[src/rtl/cla_8.sv]
// cla_8: 8-bit two-level carry-lookahead adder slice with block generate/propagate.
// Latency: combinational by default; 1 cycle when CLA_8_OUTPUT_REG_EN is defined.
// Backpressure: none; a new operand set is accepted every cycle (or every input change).
//
// Optional feature macro: CLA_8_OUTPUT_REG_EN (registers S/G/P, sync active-high reset to 0).
//
// Ports:
//   clk    - clock, only used with the output register stage
//   reset  - synchronous active-high reset, only used with the output register stage
//   A, B   - 8-bit operands
//   Cin    - carry into bit 0
//   S      - (A + B + Cin) mod 256
//   G, P   - block generate / propagate for a higher-level lookahead unit
module cla_8 (
  input  logic       clk,
  input  logic       reset,
  input  logic [7:0] A,
  input  logic [7:0] B,
  input  logic       Cin,
  output logic [7:0] S,
  output logic       G,
  output logic       P
);

  // 4-bit lookahead group. Returns {pg, gg, c3, c2, c1, c0}, where c0 is the
  // group carry-in. Each carry is a flat sum of products of the group's g/p
  // and its carry-in, so no carry depends on another inside the group.
  function automatic logic [5:0] cla4(input logic [3:0] g,
                                      input logic [3:0] p,
                                      input logic       ci);
    logic c1, c2, c3, gg, pg;
    c1 = g[0] | (p[0] & ci);
    c2 = g[1] | (p[1] & g[0]) | (p[1] & p[0] & ci);
    c3 = g[2] | (p[2] & g[1]) | (p[2] & p[1] & g[0]) | (p[2] & p[1] & p[0] & ci);
    gg = g[3] | (p[3] & g[2]) | (p[3] & p[2] & g[1]) | (p[3] & p[2] & p[1] & g[0]);
    pg = &p;
    return {pg, gg, c3, c2, c1, ci};
  endfunction

  logic [7:0] g_bit;
  logic [7:0] p_bit;
  logic [5:0] grp_l;
  logic [5:0] grp_h;
  logic       c4;
  logic [7:0] carry;
  logic [7:0] s_comb;
  logic       g_comb;
  logic       p_comb;

  // XOR propagate doubles as the half-sum for each bit.
  assign g_bit = A & B;
  assign p_bit = A ^ B;

  assign grp_l = cla4(g_bit[3:0], p_bit[3:0], Cin);

  // Second-level lookahead: the high group's carry-in comes from the low
  // group's GG/PG, not from its internal c3.
  assign c4    = grp_l[4] | (grp_l[5] & Cin);
  assign grp_h = cla4(g_bit[7:4], p_bit[7:4], c4);

  assign carry  = {grp_h[3:0], grp_l[3:0]};
  assign s_comb = p_bit ^ carry;
  assign g_comb = grp_h[4] | (grp_h[5] & grp_l[4]);
  assign p_comb = grp_h[5] & grp_l[5];

`ifdef CLA_8_OUTPUT_REG_EN
  logic [7:0] s_q, s_d;
  logic       g_q, g_d;
  logic       p_q, p_d;

  assign s_d = s_comb;
  assign g_d = g_comb;
  assign p_d = p_comb;

  // Reset wins over the operands captured on the same edge.
  always_ff @(posedge clk) begin
    if (reset) begin
      s_q <= 8'h00;
      g_q <= 1'b0;
      p_q <= 1'b0;
    end else begin
      s_q <= s_d;
      g_q <= g_d;
      p_q <= p_d;
    end
  end

  assign S = s_q;
  assign G = g_q;
  assign P = p_q;
`else
  // clk/reset stay in the port list so both builds share one footprint.
  logic unused_clk_reset;
  assign unused_clk_reset = clk ^ reset;

  assign S = s_comb;
  assign G = g_comb;
  assign P = p_comb;
`endif

endmodule

[config.mk]
export PLATFORM = ihp-sg13g2
export DESIGN_NAME = cla_8
export DESIGN_NICKNAME = d
export VERILOG_FILES = /design/src/rtl/cla_8.sv
export SDC_FILE = /design/constraint.sdc
export NUM_CORES = 1
export LEC_CHECK = 0
export BUFFER_PORTS_ARGS = -buffer_cell sg13g2_buf_2
export CAP_MARGIN = 20
export CELL_PAD_IN_SITES_DETAIL_PLACEMENT = 1
export CELL_PAD_IN_SITES_GLOBAL_PLACEMENT = 2
export CORE_AREA = 22 22 85 88
export DETAILED_ROUTE_END_ITERATION = 16
export DIE_AREA = 0 0 107 110
export PLACE_DENSITY_LB_ADDON = 0.1
export SLEW_MARGIN = 30
export SYNTH_ARGS = -nofsm -noshare
export SYNTH_HDL_FRONTEND = slang
export SYNTH_SLANG_ARGS = --single-unit
[constraint.sdc]
create_clock -name vclk -period 0.87
set_input_delay 0.087 -clock vclk [all_inputs]
set_output_delay 0.087 -clock vclk [all_outputs]
set_load 0.02 [all_outputs]
==> reports/metrics.csv <==
stage,metric,value,unit
sta,finalSetupViolations,8,
setup_path,cp_slowest_cell,or3_1,
status,status,finished with violations,
detailed_routing,remaining_drc_errors,0,
layout,seq_area,0,sq um
sta,maxSlewHeadroom,0.9256,
setup_path,worstPathMaxFanout,4,
die,core-area,4041,sq um
sta,min_period,1.067,ns
sta,hold_violations,0,
layout,num_antenna_cells,0,
sta,drv_fanout,0,
detailed_routing,wl,3583,um
cts,postCtsHoldBufs,0,
detailed_routing,viasPerCell,5.235,
setup_path,cp.required,0.78,ns
power,seq_power_share,0,
setup_path,worstSetupPathType,in2out,
detailed_routing,first_iter_violations,36,
logic_synthesis,synth-seq-area-share,0,
die,dieArea,11770,sq um
logic_synthesis,synth_nets,102,
setup_path,cp_slowest_stage_delay,0.14,ns
setup_path,endpoint,S[6],
sta,drv_slew,0,
logic_synthesis,ys_warn_count,0,
layout,nets,187,
die,die_y,110,um
power,power.density,262.4,nW/um^2
grt,grt.total_usage,0.04061,
layout,final_core_util,0.5146,
detailed_routing,ant_nets,0,
layout,nClkBuffers,0,
setup_path,crit_path_frequent_cell,buf_2,
detailed_routing,highest_layer,Metal4,
detailed_routing,vias,869,
placed_design,place_area,1453,sq um
setup_path,startpoint_type,input pin,
power,p_total,0.5457,mW
sta,rsz0062_at_grt,true,
placed_design,routabilityCongestion,0.5110,
layout,drive_above_1_share,0.2590,
setup_path,path_cells,buf_16 > a21oi_2 > or3_1 > o21ai_1 > buf_2 > nand2_2 > buf_8 > a22oi_1 > xnor2_1 > buf_2,
grt,grt_antenna_before_repair,0,
power,p_sw,0.2325,mW
grt,grt_pass1_vias,897,
placed_design,port_buffers,27,
logic_synthesis,synth_cell_types,20,
layout,flops_and_latches,0,
placed_design,post-dp-hpwl,2737,um
logic_synthesis,synth.top_cells.by_area,"xnor2_1 (17%), a221oi_1 (10%), xor2_1 (10%)",
sta,max_freq,0.9376,GHz
sta,period_share,1.226,
layout,area_growth,137.8,%
logic_synthesis,synth_top_area_frac,0.1660,
grt,grt_pass1_wl,5508,um
detailed_routing,wl_metal4,58,um
die,fp.dieW,107,um
logic_synthesis,avgSynthCellArea,10.54,sq um
power,seq_cell_power,0,mW
sta,setup_ws,-0.1966,ns
setup_path,worstPathArrival,0.98,ns
detailed_routing,first_pass_iters,4,
die,pin_count,29,
setup_path,end_kind,output port,
die,start_util,0.2164,
logic_synthesis,synth_top_cell_by_area,xnor2_1,
power,internal-power,0.3131,mW
power,leakage,125.4,nW
grt,grt_max_degree,7,
power,pwr-share-comb,1.000,
detailed_routing,wl_per_cell,21.58,um
layout,final_cell_area,2079,sq um
power,vdd_drop_max,0.001972,V
status,violations,setup timing,
sta,tightest_slew,0.1866,ns
logic_synthesis,synth_cells,83,
run,maxCapViolCount,0,
die,nWellTaps,0,
power,power-top-group,combinational cells,
grt,grt-ovfl-total,0,
detailed_routing,metal2_length,2328,um
setup_path,startpoint,B[0],
min_path,hp-class,in2out,
detailed_routing,metal3_length,1195,um
power,comb-power,0.546,mW
die,rows,17,
power,swShare,0.4261,
logic_synthesis,syn_area,874.5,sq um
## layout make-up
class | count | area (sq um)
Multi-Input combinational cell | 76 | 869.1
Timing Repair Buffer | 84 | 1178
Inverter | 6 | 32.66
Fill cell | 309 | 1961
## Yosys cell counts
| master | count |
|---|---|
| a21o_1 | 4 |
| a21oi_1 | 6 |
| a21oi_2 | 1 |
| a221oi_1 | 6 |
| a22oi_1 | 2 |
| and2_1 | 1 |
| and3_1 | 3 |
| buf_2 | 1 |
| inv_1 | 6 |
| nand2_1 | 3 |
| nand2_2 | 1 |
| nand2b_1 | 3 |
| nand3_1 | 5 |
| nor2_1 | 8 |
| nor3_1 | 6 |
| nor4_1 | 2 |
| o21ai_1 | 8 |
| or3_1 | 1 |
| xnor2_1 | 10 |
| xor2_1 | 6 |
## layout by cell type (no fill, tap or decap)
cell type  instances
and2_1             1
nor3_1             6
a221oi_1           6
inv_1              6
buf_8             12
or3_1              1
nor2_1             7
nor4_1             1
a21oi_2            4
buf_1             50
a22oi_1            2
nor4_2             1
a21oi_1            3
nand2b_1           2
buf_16             9
o21ai_1            8
a21o_1             4
xnor2_1           10
nand3_1            5
xor2_1             6
buf_2             12
and3_1             2
nand2_1            3
nand2_2            1
nor2_2             1
nand2b_2           1
and3_2             1
buf_4              1
## metrics by stage
stage | hold WS [ns] | worst slack, ns | TNS, ns | instances
after floorplan | 0.2948 | -0.01337 | -0.01337 | 83
after global placement | 0.4947 | -0.2235 | -1.235 | 155
after detailed placement | 0.5080 | -0.2398 | -1.346 | 155
after CTS | 0.5064 | -0.2181 | -1.115 | 166
after global routing | 0.5144 | -0.2581 | -1.618 | 166
final | 0.4952 | -0.1966 | -1.100 | 166
## cell families after synthesis
family / count (synthesis) / synth area share
compound gates: 27 / 0.3443
buf+inv: 7 / 0.04772
simple gates: 33 / 0.3424
xor+xnor: 16 / 0.2656
## worst min path at each step
stage | start | endpoint | slack, ns | cells after the start
after floorplan | Cin | S[0] | 0.29 | 1
after global placement | Cin | S[0] | 0.49 | 4
after detailed placement | Cin | S[0] | 0.51 | 4
after CTS | Cin | S[0] | 0.51 | 4
after global routing | Cin | S[0] | 0.51 | 4
final | Cin | S[0] | 0.50 | 4
## repair_timing
item | 4_1_cts | 5_1_grt
endpoints found under the setup margin | 8 | 8
setup buffers | 12 | 0
gates resized for setup | 34 | 8
pin swaps | 23 | 11
hold endpoints to repair | 0 | 0
## worst max-delay path, delay by kind of cell
kind / cells / cell delay [ns]
AOI/OAI and AO/OA: 3 / 0.19
buffers and inverters: 4 / 0.37
and+or+nand+nor: 2 / 0.21
xor gates and xnor gates: 1 / 0.11
## routing by layer
metal   global-route usage  vias up
Metal5                   0        -
Metal4                   0        0
Metal3             0.04713       14
Metal2              0.1242      384
Metal1                   -      471
## power by group through the flow
stage / combinational (mW) / sequential (mW) / clock, mW
global placement: 0.385 / 0 / 0
detailed placement: 0.392 / 0 / 0
global route: 0.588 / 0 / 0
CTS: 0.518 / 0 / 0
floorplan: 0.192 / 0 / 0
Power figures use the tool's default switching activity.
